[config.mk]
export PLATFORM = asap7
export DESIGN_NAME = audio_uart_streamer
export DESIGN_NICKNAME = d
export VERILOG_FILES = /design/src/rtl/audio_uart_streamer.sv
export SDC_FILE = /design/constraint.sdc
export NUM_CORES = 1
export LEC_CHECK = 0
export ABC_AREA = 1
export BUFFER_PORTS_ARGS = -buffer_cell BUFx2_ASAP7_75t_R
export CAP_MARGIN = 0
export CORE_AREA = 3 3 38.9 39.1
export CORNER = TC
export CTS_CLUSTER_DIAMETER = 10
export DETAILED_ROUTE_END_ITERATION = 12
export DIE_AREA = 0 0 41.9 42.1
export PLACE_DENSITY = 0.64
export SYNTH_ARGS = -nofsm -noshare
export SYNTH_HDL_FRONTEND = slang
export SYNTH_SLANG_ARGS = --single-unit
[constraint.sdc]
# times in ps, capacitances in fF
create_clock -name clk_in -period 470 [get_ports clk_in]
set_input_delay 23.5 -clock clk_in [delete_from_list [all_inputs] [get_ports clk_in]]
set_output_delay 23.5 -clock clk_in [all_outputs]
set_load 1 [all_outputs]
[src/rtl/audio_uart_streamer.sv]
// Multi-channel audio sample framer: decimates strobed samples, queues frames,
// and serialises each as SYNC_BYTE plus MSB-first channel bytes over 8N1 UART.
//
// state | meaning
// IDLE  | line high, waiting for a queued frame
// LOAD  | pop head frame into the shift buffer
// START | start bit (0) for one bit period
// DATA  | eight data bits, LSB first
// STOP  | stop bit (1), then next byte, next frame or idle
module audio_uart_streamer #(
    parameter int          NUM_CH       = 4,
    parameter int          SAMPLE_WIDTH = 24,
    parameter int          OUT_BYTES    = 2,
    parameter int          FIFO_DEPTH   = 8,
    parameter int          CLK_HZ       = 100_000_000,
    parameter int          BAUD_RATE    = 921_600,
    parameter logic [7:0]  SYNC_BYTE    = 8'hA5
) (
    input  logic                                     clk_in,
    input  logic                                     rst_in,
    input  logic                                     enable_in,
    input  logic [$clog2(NUM_CH+1)-1:0]              num_ch_in,
    input  logic [7:0]                               decim_in,
    input  logic [NUM_CH-1:0][SAMPLE_WIDTH-1:0]      audio_in,
    input  logic                                     valid_in,
    output logic                                     tx_wire_out,
    output logic                                     busy_out,
    output logic [$clog2(FIFO_DEPTH+1)-1:0]          fifo_level_out,
    output logic [15:0]                              overflow_count_out
);
    localparam int CPB  = CLK_HZ / BAUD_RATE;
    localparam int TW   = $clog2(CPB + 1);
    localparam int NCW  = $clog2(NUM_CH + 1);
    localparam int LW   = $clog2(FIFO_DEPTH + 1);
    localparam int AW   = $clog2(FIFO_DEPTH);
    localparam int OW   = OUT_BYTES * 8;
    localparam int PW   = NUM_CH * OW;
    localparam int FW   = NCW + PW;
    localparam int SBW  = PW + 8;
    localparam int BIW  = $clog2(NUM_CH * OUT_BYTES + 1);
    localparam logic [TW-1:0] TMR_RELOAD = TW'(CPB - 1);

    typedef enum logic [2:0] {IDLE, LOAD, START, DATA, STOP} state_t;

    state_t            state;
    logic [TW-1:0]     tmr;
    logic [2:0]        bit_idx;
    logic [BIW-1:0]    byte_idx;
    logic [BIW-1:0]    last_idx;
    logic [NCW-1:0]    cur_nch;
    logic [SBW-1:0]    sbuf;
    logic [7:0]        cur_byte;

    logic [7:0]        dec_cnt;
    logic [AW-1:0]     wr_ptr;
    logic [AW-1:0]     rd_ptr;
    logic [FW-1:0]     fifo_mem [FIFO_DEPTH];
    logic [FW-1:0]     head;
    logic [NCW-1:0]    nch;
    logic [PW-1:0]     payload;
    logic              accept;
    logic              keep;
    logic              full;
    logic              pop;
    logic              push;
    logic              unused_audio_bits;

    assign unused_audio_bits = ^audio_in;

    always_comb begin
        payload = '0;
        for (int c = 0; c < NUM_CH; c++) begin
            payload[(NUM_CH-1-c)*OW +: OW] = audio_in[c][SAMPLE_WIDTH-1 -: OW];
        end
    end

    always_comb begin
        if (num_ch_in == '0)
            nch = NCW'(1);
        else if (num_ch_in > NCW'(NUM_CH))
            nch = NCW'(NUM_CH);
        else
            nch = num_ch_in;
    end

    assign accept   = valid_in && enable_in;
    assign keep     = accept && (dec_cnt == 8'd0);
    assign full     = (fifo_level_out == LW'(FIFO_DEPTH));
    assign pop      = (state == LOAD);
    // A full FIFO still takes the frame when LOAD frees a slot this cycle.
    assign push     = keep && (!full || pop);
    assign head     = fifo_mem[rd_ptr];
    assign cur_byte = sbuf[SBW-1 -: 8];
    assign last_idx = BIW'(cur_nch * OUT_BYTES);

    always_ff @(posedge clk_in) begin
        if (push)
            fifo_mem[wr_ptr] <= {nch, payload};
    end

    always_ff @(posedge clk_in or posedge rst_in) begin
        if (rst_in) begin
            dec_cnt            <= '0;
            wr_ptr             <= '0;
            rd_ptr             <= '0;
            fifo_level_out     <= '0;
            overflow_count_out <= '0;
        end else begin
            if (accept)
                dec_cnt <= (dec_cnt >= decim_in) ? 8'd0 : dec_cnt + 8'd1;
            if (push)
                wr_ptr <= wr_ptr + AW'(1);
            if (pop)
                rd_ptr <= rd_ptr + AW'(1);
            if (push && !pop)
                fifo_level_out <= fifo_level_out + LW'(1);
            else if (pop && !push)
                fifo_level_out <= fifo_level_out - LW'(1);
            if (keep && !push && overflow_count_out != 16'hFFFF)
                overflow_count_out <= overflow_count_out + 16'd1;
        end
    end

    always_ff @(posedge clk_in or posedge rst_in) begin
        if (rst_in) begin
            state       <= IDLE;
            tmr         <= '0;
            bit_idx     <= '0;
            byte_idx    <= '0;
            cur_nch     <= '0;
            sbuf        <= '0;
            tx_wire_out <= 1'b1;
            busy_out    <= 1'b0;
        end else begin
            if (push)
                busy_out <= 1'b1;
            case (state)
                IDLE: begin
                    if (fifo_level_out != '0)
                        state <= LOAD;
                end
                LOAD: begin
                    sbuf        <= {SYNC_BYTE, head[PW-1:0]};
                    cur_nch     <= head[FW-1 -: NCW];
                    byte_idx    <= '0;
                    tmr         <= TMR_RELOAD;
                    tx_wire_out <= 1'b0;
                    state       <= START;
                end
                START: begin
                    if (tmr == '0) begin
                        tmr         <= TMR_RELOAD;
                        bit_idx     <= '0;
                        tx_wire_out <= cur_byte[0];
                        state       <= DATA;
                    end else begin
                        tmr <= tmr - TW'(1);
                    end
                end
                DATA: begin
                    if (tmr == '0) begin
                        tmr <= TMR_RELOAD;
                        if (bit_idx == 3'd7) begin
                            tx_wire_out <= 1'b1;
                            state       <= STOP;
                        end else begin
                            bit_idx     <= bit_idx + 3'd1;
                            tx_wire_out <= cur_byte[bit_idx + 3'd1];
                        end
                    end else begin
                        tmr <= tmr - TW'(1);
                    end
                end
                STOP: begin
                    if (tmr == '0) begin
                        if (byte_idx < last_idx) begin
                            byte_idx    <= byte_idx + BIW'(1);
                            sbuf        <= sbuf << 8;
                            tmr         <= TMR_RELOAD;
                            tx_wire_out <= 1'b0;
                            state       <= START;
                        end else if (fifo_level_out != '0) begin
                            state <= LOAD;
                        end else begin
                            state    <= IDLE;
                            busy_out <= push;
                        end
                    end else begin
                        tmr <= tmr - TW'(1);
                    end
                end
                default: state <= IDLE;
            endcase
        end
    end
endmodule

[asap7_excerpts/config.mk]
# From asap7/config.mk (excerpt)
# A value set with ?= is a default, which the design's own settings replace.
export DONT_USE_CELLS          = *x1p*_ASAP7* *xp*_ASAP7*
export DONT_USE_CELLS          += SDF* ICG*
export PLACE_DENSITY ?= 0.60
export MIN_ROUTING_LAYER       ?= M2
export MIN_CLK_ROUTING_LAYER   ?= M4
export MAX_ROUTING_LAYER       ?= M7
[asap7_excerpts/tech.lef]
# From asap7/lef/asap7_tech_1x_201209.lef (excerpt)
LAYER M2
  TYPE ROUTING ;
  DIRECTION HORIZONTAL ;
  WIDTH 0.018 ;
  PITCH 0.045 0.036 ;
END M2
LAYER M3
  TYPE ROUTING ;
  DIRECTION VERTICAL ;
  PITCH 0.036 ;
  WIDTH 0.018 ;
END M3
LAYER M4
  TYPE ROUTING ;
  DIRECTION HORIZONTAL ;
  PITCH 0.048 ;
  WIDTH 0.024 ;
END M4
LAYER M5
  TYPE ROUTING ;
  DIRECTION VERTICAL ;
  PITCH 0.048 ;
  WIDTH 0.024 ;
END M5
LAYER M6
  TYPE ROUTING ;
  DIRECTION HORIZONTAL ;
  PITCH 0.064 ;
  WIDTH 0.032 ;
END M6
LAYER M7
  TYPE ROUTING ;
  DIRECTION VERTICAL ;
  PITCH 0.064 ;
  WIDTH 0.032 ;
  TYPE ROUTING ;
  DIRECTION VERTICAL ;
END M7
# From asap7/lef/asap7sc7p5t_28_R_1x_220121a.lef (excerpt)
SITE asap7sc7p5t
  CLASS CORE ;
  SIZE 0.054 BY 0.270 ;
END asap7sc7p5t
[asap7_excerpts/setRC.tcl]
# From asap7/setRC.tcl (excerpt)
# Resistance in kohm and capacitance in fF, per um of wire. Final timing uses extracted values instead.
set_layer_rc -layer M2 -resistance 4.62311E-02 -capacitance 1.84542E-01
set_layer_rc -layer M3 -resistance 3.63251E-02 -capacitance 1.53955E-01
set_layer_rc -layer M4 -resistance 2.03083E-02 -capacitance 1.89434E-01
set_layer_rc -layer M5 -resistance 1.93005E-02 -capacitance 1.71593E-01
set_layer_rc -layer M6 -resistance 1.18619E-02 -capacitance 1.76146E-01
set_layer_rc -layer M7 -resistance 1.25311E-02 -capacitance 1.47030E-01
set_wire_rc -signal -resistance 3.23151E-02 -capacitance 1.73323E-01
set_wire_rc -clock -resistance 5.13971E-02 -capacitance 1.44549E-01
[asap7_excerpts/cells.lib]
/* Parts of the Liberty data used for synthesis and timing (excerpt, values as in the source). It
   holds, for a selection of cell families, the type with the most instances after synthesis. Some
   cells of the worst setup path after synthesis are included. Some of that path's arcs have their
   delay table, in full. All files have the units and conditions of the first. Other cells,
   attributes and tables are omitted. */
/* asap7/lib/NLDM/asap7sc7p5t_INVBUF_RVT_TT_nldm_220122.lib.gz */
library (asap7sc7p5t_INVBUF_RVT_TT_nldm_211120) {
  delay_model : table_lookup;
  capacitive_load_unit (1,ff);
  leakage_power_unit : "1pW";
  time_unit : "1ps";
  voltage_unit : "1V";
  nom_temperature : 25;
  nom_voltage : 0.7;
  operating_conditions (PVT_0P7V_25C) {
    process : 1;
    temperature : 25;
    voltage : 0.7;
  }
  lu_table_template (delay_template_7x7_x1) {
    variable_1 : input_net_transition;
    variable_2 : total_output_net_capacitance;
  }
  cell (INVx1_ASAP7_75t_R) {
    area : 0.04374;
    leakage_power () {
      value : 51.1588;
    }
    pin (Y) {
      direction : output;
      function : "!A";
      max_capacitance : 46.08;
    }
    pin (A) {
      direction : input;
      capacitance : 0.619928;
    }
  }
  cell (INVx3_ASAP7_75t_R) {
    area : 0.0729;
    pin (Y) {
      direction : output;
      function : "!A";
      max_capacitance : 92.16;
      timing () {
        related_pin : "A";
        timing_sense : negative_unate;
        timing_type : combinational;
        cell_rise (delay_template_7x7_x1) {
          index_1 ("5, 10, 20, 40, 80, 160, 320");
          index_2 ("1.44, 2.88, 5.76, 11.52, 23.04, 46.08, 92.16");
          values ( \
            "5.67439, 7.67368, 11.4875, 19.1466, 34.3457, 64.7798, 125.608", \
            "7.34111, 9.49277, 13.3293, 20.9663, 36.239, 66.6244, 127.381", \
            "9.74644, 12.6132, 17.0909, 24.6852, 39.9343, 70.3694, 131.102", \
            "12.9711, 17.0825, 23.2044, 32.3012, 47.6313, 77.7937, 138.528", \
            "17.4145, 23.0968, 31.5099, 44.1466, 62.6598, 93.1157, 153.597", \
            "23.4806, 31.1677, 43.0006, 60.4669, 86.3194, 123.729, 184.515", \
            "31.9777, 42.3692, 58.5089, 82.7628, 118.345, 170.344, 244.917" \
          );
        }
      }
    }
    pin (A) {
      direction : input;
      capacitance : 1.76686;
    }
  }
}
/* asap7/lib/NLDM/asap7sc7p5t_SEQ_RVT_TT_nldm_220123.lib */
library (asap7sc7p5t_SEQ_RVT_TT_nldm_220123) {
  lu_table_template (delay_template_7x7) {
    variable_1 : input_net_transition;
    variable_2 : total_output_net_capacitance;
  }
  cell (DFFASRHQNx1_ASAP7_75t_R) {
    area : 0.37908;
    pin (QN) {
      direction : output;
      function : "IQN";
      max_capacitance : 46.08;
      timing () {
        related_pin : "CLK";
        timing_sense : non_unate;
        timing_type : rising_edge;
        cell_fall (delay_template_7x7) {
          index_1 ("5, 10, 20, 40, 80, 160, 320");
          index_2 ("0.72, 1.44, 2.88, 5.76, 11.52, 23.04, 46.08");
          values ( \
            "52.3163, 58.133, 67.2161, 80.6453, 102.26, 141.037, 216.121", \
            "54.0278, 59.8579, 68.9454, 82.3745, 103.994, 142.767, 217.848", \
            "57.3852, 63.2169, 72.3062, 85.7377, 107.359, 146.133, 221.215", \
            "63.0432, 68.8819, 77.9739, 91.4094, 113.046, 151.79, 226.828", \
            "71.2421, 77.1001, 86.1947, 99.6339, 121.274, 160.028, 235.072", \
            "82.509, 88.3227, 97.4044, 110.844, 132.466, 171.227, 246.26", \
            "97.6352, 103.419, 112.47, 125.896, 147.549, 186.348, 261.403" \
          );
        }
      }
    }
    pin (CLK) {
      direction : input;
      capacitance : 0.462899;
    }
    pin (D) {
      direction : input;
      capacitance : 0.561679;
    }
    pin (RESETN) {
      direction : input;
      capacitance : 0.73979;
    }
    pin (SETN) {
      direction : input;
      capacitance : 1.07945;
    }
    ff (IQN,IQNN) {
      clear : "!SETN";
      clocked_on : "CLK";
      next_state : "!D";
      preset : "!RESETN";
    }
  }
  cell (DFFHQNx1_ASAP7_75t_R) {
    area : 0.2916;
    leakage_power () {
      value : 229.737;
    }
    pin (QN) {
      direction : output;
      function : "IQN";
      max_capacitance : 46.08;
    }
    pin (CLK) {
      direction : input;
      capacitance : 0.474736;
    }
    pin (D) {
      direction : input;
      capacitance : 0.558822;
    }
    ff (IQN,IQNN) {
      clocked_on : "CLK";
      next_state : "!D";
    }
  }
}
/* asap7/lib/NLDM/asap7sc7p5t_SIMPLE_RVT_TT_nldm_211120.lib.gz */
library (asap7sc7p5t_SIMPLE_RVT_TT_nldm_211120) {
  lu_table_template (delay_template_7x7_x1) {
    variable_1 : input_net_transition;
    variable_2 : total_output_net_capacitance;
  }
  cell (NAND2x1_ASAP7_75t_R) {
    area : 0.08748;
    leakage_power () {
      value : 91.2355;
    }
    pin (Y) {
      direction : output;
      function : "(!A) + (!B)";
      max_capacitance : 46.08;
    }
    pin (A) {
      direction : input;
      capacitance : 0.990183;
    }
    pin (B) {
      direction : input;
      capacitance : 0.990331;
    }
  }
  cell (NOR2x2_ASAP7_75t_R) {
    area : 0.1458;
    pin (Y) {
      direction : output;
      function : "(!A * !B)";
      max_capacitance : 92.16;
      timing () {
        related_pin : "B";
        timing_sense : negative_unate;
        timing_type : combinational;
        cell_fall (delay_template_7x7_x1) {
          index_1 ("5, 10, 20, 40, 80, 160, 320");
          index_2 ("1.44, 2.88, 5.76, 11.52, 23.04, 46.08, 92.16");
          values ( \
            "7.57852, 10.0167, 14.8267, 24.2517, 43.0262, 80.4816, 155.398", \
            "9.17407, 11.6296, 16.5004, 25.9813, 44.7766, 82.1907, 157.094", \
            "11.8038, 14.945, 20.0166, 29.4381, 48.2054, 85.619, 160.568", \
            "15.4181, 19.7415, 26.3428, 36.6075, 55.2911, 92.6431, 167.442", \
            "20.3562, 26.1443, 35.2838, 48.8873, 69.9344, 107.437, 181.927", \
            "27.1927, 35.0518, 47.4939, 66.1956, 94.2054, 136.107, 210.979", \
            "36.7279, 47.3142, 63.9741, 89.743, 127.333, 184.934, 269.099" \
          );
        }
      }
    }
    pin (A) {
      direction : input;
      capacitance : 1.93079;
    }
    pin (B) {
      direction : input;
      capacitance : 2.05083;
    }
  }
}
The excerpt's cells in the synthesized netlist.
Instances and area: NAND2x1 (number 1205, area of all instances 105.413 sq um); INVx1 (number 615, area of all instances 26.900 sq um); DFFHQNx1 (number 536, area of all instances 156.298 sq um); DFFASRHQNx1 (number 128, area of all instances 48.522 sq um); NOR2x2 (number 3, area of all instances 0.437 sq um); INVx3 (number 1, area of all instances 0.073 sq um); other types (33) (number 1563, area of all instances 160.220 sq um); all cells (number 4051, area of all instances 497.863 sq um).

Worst setup path after synthesis, arc by arc. No wires, ideal clock.

Path type: flip-flop to flip-flop. Clock arrival at the launching flip-flop: 0.0 ps.

Arcs: DFFASRHQNx1 (arc CLK -> QN, edge in and out rise -> fall, slew at the input 0.0 ps, load capacitance 5.21 fF, cell delay 76.3 ps); AND3x4 (arc C -> Y, edge in and out fall -> fall, slew at the input 52.9 ps, load capacitance 3.43 fF, cell delay 45.0 ps); INVx3 (arc A -> Y, edge in and out fall -> rise, slew at the input 13.7 ps, load capacitance 5.48 fF, cell delay 14.3 ps); AND3x4 (arc A -> Y, edge in and out rise -> rise, slew at the input 19.2 ps, load capacitance 2.67 fF, cell delay 29.1 ps); NOR2x2 (arc B -> Y, edge in and out rise -> fall, slew at the input 14.2 ps, load capacitance 6.03 fF, cell delay 18.4 ps); NAND2x2 (arc B -> Y, edge in and out fall -> rise, slew at the input 34.5 ps, load capacitance 4.69 fF, cell delay 25.5 ps); NOR2x2 (arc B -> Y, edge in and out rise -> fall, slew at the input 30.3 ps, load capacitance 5.18 fF, cell delay 22.1 ps); NAND2x1 (arc B -> Y, edge in and out fall -> rise, slew at the input 28.2 ps, load capacitance 1.70 fF, cell delay 20.3 ps); BUFx3 (arc A -> Y, edge in and out rise -> rise, slew at the input 24.8 ps, load capacitance 7.41 fF, cell delay 30.5 ps); BUFx4f (arc A -> Y, edge in and out rise -> rise, slew at the input 25.9 ps, load capacitance 9.89 fF, cell delay 30.6 ps); NAND2x1 (arc B -> Y, edge in and out rise -> fall, slew at the input 25.8 ps, load capacitance 1.25 fF, cell delay 13.4 ps); OAI21x1 (arc B -> Y, edge in and out fall -> rise, slew at the input 15.4 ps, load capacitance 0.56 fF, cell delay 8.5 ps).

Arrival time: 334.1 ps. Required time: 448.9 ps. Setup slack: 114.8 ps.

==> flow_summary.rst <==
.. list-table::
   :header-rows: 1

   * - Metric
     - Value
   * - Crit-path slowest cell
     - DFFASRHQNx1_ASAP7_75t_R
   * - Worst Hold Launch
     - audio_in[62]
   * - Instance area at placement
     - 504.2 µm²
   * - Depth of the worst register-to-register path
     - 10
   * - Post-detailed-route wirelength per cell
     - 2.356 µm
   * - Number of vias per cell after detailed routing
     - 7.111
   * - Average instance area after synthesis
     - 0.1229 µm²
   * - Critical path data required time
     - 556 ps
   * - Synth warn
     - 1
   * - Clk buf depth
     - 3
   * - All-layer global routing usage
     - 0.07527
   * - Peak supply drop
     - 3.735 mV
   * - CP delay by family, top
     - simple AND/OR/NAND/NOR gates
   * - Clock latency on the worst-skew pair
     - 103 ps
   * - Die boundary width
     - 41.90 µm
   * - Clock root buffer
     - BUFx8_ASAP7_75t_R
   * - Setup TNS Final
     - 0 ps
   * - Most common cell in the synthesized netlist
     - NAND2x1_ASAP7_75t_R
   * - Vias in the first global route
     - 31,102
   * - Fill count
     - 6,378
   * - Non-filler instance count after layout
     - 4,789
   * - Wire length on M3
     - 5442 µm
   * - Nets@finish
     - 4,539
   * - Hold Crit Depth
     - 6
   * - I/O pin total
     - 133
   * - Portion of synthesized cell area occupied by the leading cell type
     - 0.3139
   * - Remaining Overflow, GRT
     - 0
   * - Number of different library cells in the post-synthesis netlist
     - 39
   * - Maximum cell stage delay along the critical path
     - 82 ps
   * - Internal reg-to-reg setup slack
     - 27 ps
   * - Unrepaired setup endpoints after global routing
     - no
   * - Final setup fails
     - 0
   * - Number of placement rows
     - 132
   * - Syn Inst Count
     - 4,051
   * - Effective utilization at floorplan
     - 0.3896
   * - Top fanout value on the critical path
     - 45
   * - Final design utilization
     - 0.4282
   * - Routed length on M4
     - 979 µm
   * - Hold EP
     - fifo_mem[0][22]
   * - Area enclosed by the die boundary
     - 1764 µm²
   * - Final Routed Wirelength
     - 11,280 µm
   * - Chip height
     - 42.10 µm
   * - Number of buffers created by CTS
     - 40
   * - Dominant synthesized flop cell
     - DFFHQNx1_ASAP7_75t_R
   * - Routed M2 length
     - 4649 µm
   * - Crit start category
     - flip-flop
   * - PortBufs
     - 100
   * - Slew @ Worst Pin
     - 190.9 ps
   * - Buf/Inv on CP
     - 3
   * - Netlist Area Pre-Place
     - 497.9 µm²
   * - Cell-by-cell trace of the critical path
     - AND4x1, NAND3x1, NOR2x2, NAND2x2, BUFx6f, OR3x1, BUFx6f, NAND2x1, NAND2x1, BUFx2
   * - Relative slew margins
     - 0.4035
   * - Count of clock tree sinks
     - 664
   * - Routability congestion estimate
     - 0.5538
   * - Outcome
     - finished clean
   * - CTS clk-pin slew, worst paths
     - 19 ps
   * - Largest cells by area after synthesis
     - DFFHQNx1_ASAP7_75t_R 31%, NAND2x1_ASAP7_75t_R 21%, DFFASRHQNx1_ASAP7_75t_R 9.7%, OAI21x1_ASAP7_75t_R 7.1%, INVx1_ASAP7_75t_R 5.4%
   * - Leakage power total
     - 538.1 nW
   * - P&R area growth vs syn
     - 9.907%
   * - Most frequent cells after synthesis
     - 1,205 x NAND2x1_ASAP7_75t_R, 615 x INVx1_ASAP7_75t_R, 536 x DFFHQNx1_ASAP7_75t_R
   * - Seq/Total Area, Yosys
     - 0.4114
   * - Fraction of layout cells with a size suffix above 1
     - 0.1961
   * - Core Box Area
     - 1278 µm²
   * - Cell type with the largest total area after synthesis
     - DFFHQNx1_ASAP7_75t_R
   * - Worst EP arrival
     - 529 ps
   * - Number of hold violations in the final report
     - 0
   * - Max-cap check violation count
     - 0
   * - Proportion of synthesized flip-flops having asynchronous set or reset
     - 0.1928
   * - Design Area, Final
     - 547.2 µm²
   * - Wire length of the first global-routing pass
     - 17,150 µm
   * - Maximum level of the CTS H-tree
     - 2
   * - Antenna violation net count after detailed routing
     - 0
   * - Startpoint of the worst-slack reg-to-reg timing path
     - dec_cnt[3]
   * - Placed cell count
     - 4,366
   * - Pwr dens
     - 7728 nW/µm²
   * - Highest Clock Rate
     - 2.255 GHz
   * - Fin Clk Skew
     - 12.79 ps
   * - Vias after detailed routing
     - 34,055
   * - Largest net degree at the start of global routing
     - 105
   * - Minimum period implied by the final worst setup slack
     - 443.5 ps
   * - Part of the cycle the worst path needs
     - 0.9436
   * - Antenna cell count
     - 0
   * - Path type of the worst setup path
     - reg2reg
   * - Clock tree from TritonCTS
     - built
   * - Pins Over Slew Limit
     - 0
   * - Half-perimeter wire length after detailed placement
     - 6804 µm
   * - Initial DRT Pass Iterations
     - 4
   * - Flip-flop and latch count after synthesis
     - 664
   * - Category of the worst setup path capture point
     - flip-flop
   * - Type of the worst min-delay path
     - in2reg
   * - Count of routing violations after the opening detailed-route iteration
     - 739
   * - Reg-to-reg endpoint
     - fifo_mem[4][66]
   * - Residual DRC
     - 0
[sequential cells by signal, indices dropped and copies added (netlist names)]
register	count
fifo_mem	536
sbuf	72
overflow_count_out	16
dec_cnt	8
tmr	7
byte_idx	4
fifo_level_out	4
bit_idx	3
cur_nch	3
rd_ptr	3
state	3
wr_ptr	3
busy_out	1
tx_wire_out	1
[layout make-up]
| cell class | instances | area [µm²] | share of cell area |
|---|---|---|---|
| Multi-Input combinational cell | 2451 | 240.8 | 0.4401 |
| Sequential cell | 664 | 204.8 | 0.3743 |
| Timing Repair Buffer | 523 | 41.86 | 0.07650 |
| Inverter | 619 | 27.34 | 0.04996 |
| Clock buffer | 60 | 15.02 | 0.02744 |
| Tap cell | 331 | 9.652 | 0.01764 |
| Tie cell | 128 | 5.599 | 0.01023 |
| Clock inverter | 13 | 2.100 | 0.003837 |
[cell usage in the layout, fill, tap and decap left out, drive strengths merged, types with 2 or more instances in the layout]
cell type / count
INV: 629
OR3: 52
DFFHQN: 536
NAND3: 6
AO21: 253
DFFASRHQN: 128
NOR2: 101
OR4: 65
NAND2: 1209
OAI21: 301
AND3: 23
AOI22: 14
OA21: 178
TIEHI: 128
OR2: 5
AND2: 13
AO22: 4
AO221: 76
BUF: 583
CKINVDC: 3
XNOR2: 2
OAI22: 46
NOR3: 2
OA22: 10
AND4: 23
AOI21: 17
XOR2: 26
OA211: 22
[metal layers]
metal / vias up / track usage / share of wire
M1: 13302 / - / -
M2: 19072 / 0.1850 / 0.41
M3: 1557 / 0.1538 / 0.48
M4: 124 / 0.01352 / 0.087
M5: 0 / 0.01112 / 0.019
M6: 0 / 0 / 0
M7: - / 0 / 0
[what timing repair did]
item | in CTS | in global routing
setup endpoints to repair | 0 | 33
hold buffers | 347 | 0
setup buffers | 0 | 3
hold endpoints to repair | 605 | 0
[worst register-to-register path, stage delays in order, from the launching register on]
cell and delay (ps):
DFFASRHQNx1_ASAP7_75t_R 82, AND4x1_ASAP7_75t_R 33, NAND3x1_ASAP7_75t_R 35, NOR2x2_ASAP7_75t_R 41, NAND2x2_ASAP7_75t_R 30, BUFx6f_ASAP7_75t_R 40
OR3x1_ASAP7_75t_R 34, BUFx6f_ASAP7_75t_R 50, NAND2x1_ASAP7_75t_R 44, NAND2x1_ASAP7_75t_R 18, BUFx2_ASAP7_75t_R 20
[where the power goes]
part / switching, W / internal, W / total, W
sequential: 0.000108 / 0.00200 / 0.00211
combinational: 0.000472 / 0.000326 / 0.000798
clock: 0.000636 / 0.000682 / 0.00132
total: 0.00122 / 0.00301 / 0.00423
[worst max-delay path by stage]
stage / from / to / slack [ps] / cells after the start
6_report: dec_cnt[3] / fifo_mem[4][66] / 27 / 10
3_3_place_gp: state[0] / fifo_mem[0][27] / 31 / 11
2_1_floorplan: state[1] / fifo_mem[7][30] / 115 / 11
4_1_cts: state[0] / fifo_mem[2][9] / 7 / 13
5_1_grt: dec_cnt[3] / fifo_mem[0][27] / 11 / 9
3_5_place_dp: state[0] / fifo_mem[0][31] / 21 / 11
[cells by family after synthesis]
kind of cell,count (synthesis),share of synthesized area
flops,664,0.4114
buf+inv,935,0.1051
compound gates,922,0.2046
xor+xnor,28,0.009020
simple gates,1500,0.2694
other cells,1,0.00008786
fa+ha+maj,1,0.0004100
[metrics by stage]
| step | total power [W] | hold slack [ps] | setup slack, ps |
|---|---|---|---|
| after floorplan | 0.002827 | 49.30 | 114.8 |
| after global placement | 0.002903 | 50.29 | 30.96 |
| after detailed placement | 0.002912 | 50.93 | 21.47 |
| after CTS | 0.004245 | 0.06155 | 7.205 |
| after global routing | 0.004341 | 0.2387 | 10.93 |
| final | 0.004229 | 8.221 | 26.51 |
(Power assumes the default switching activity.)
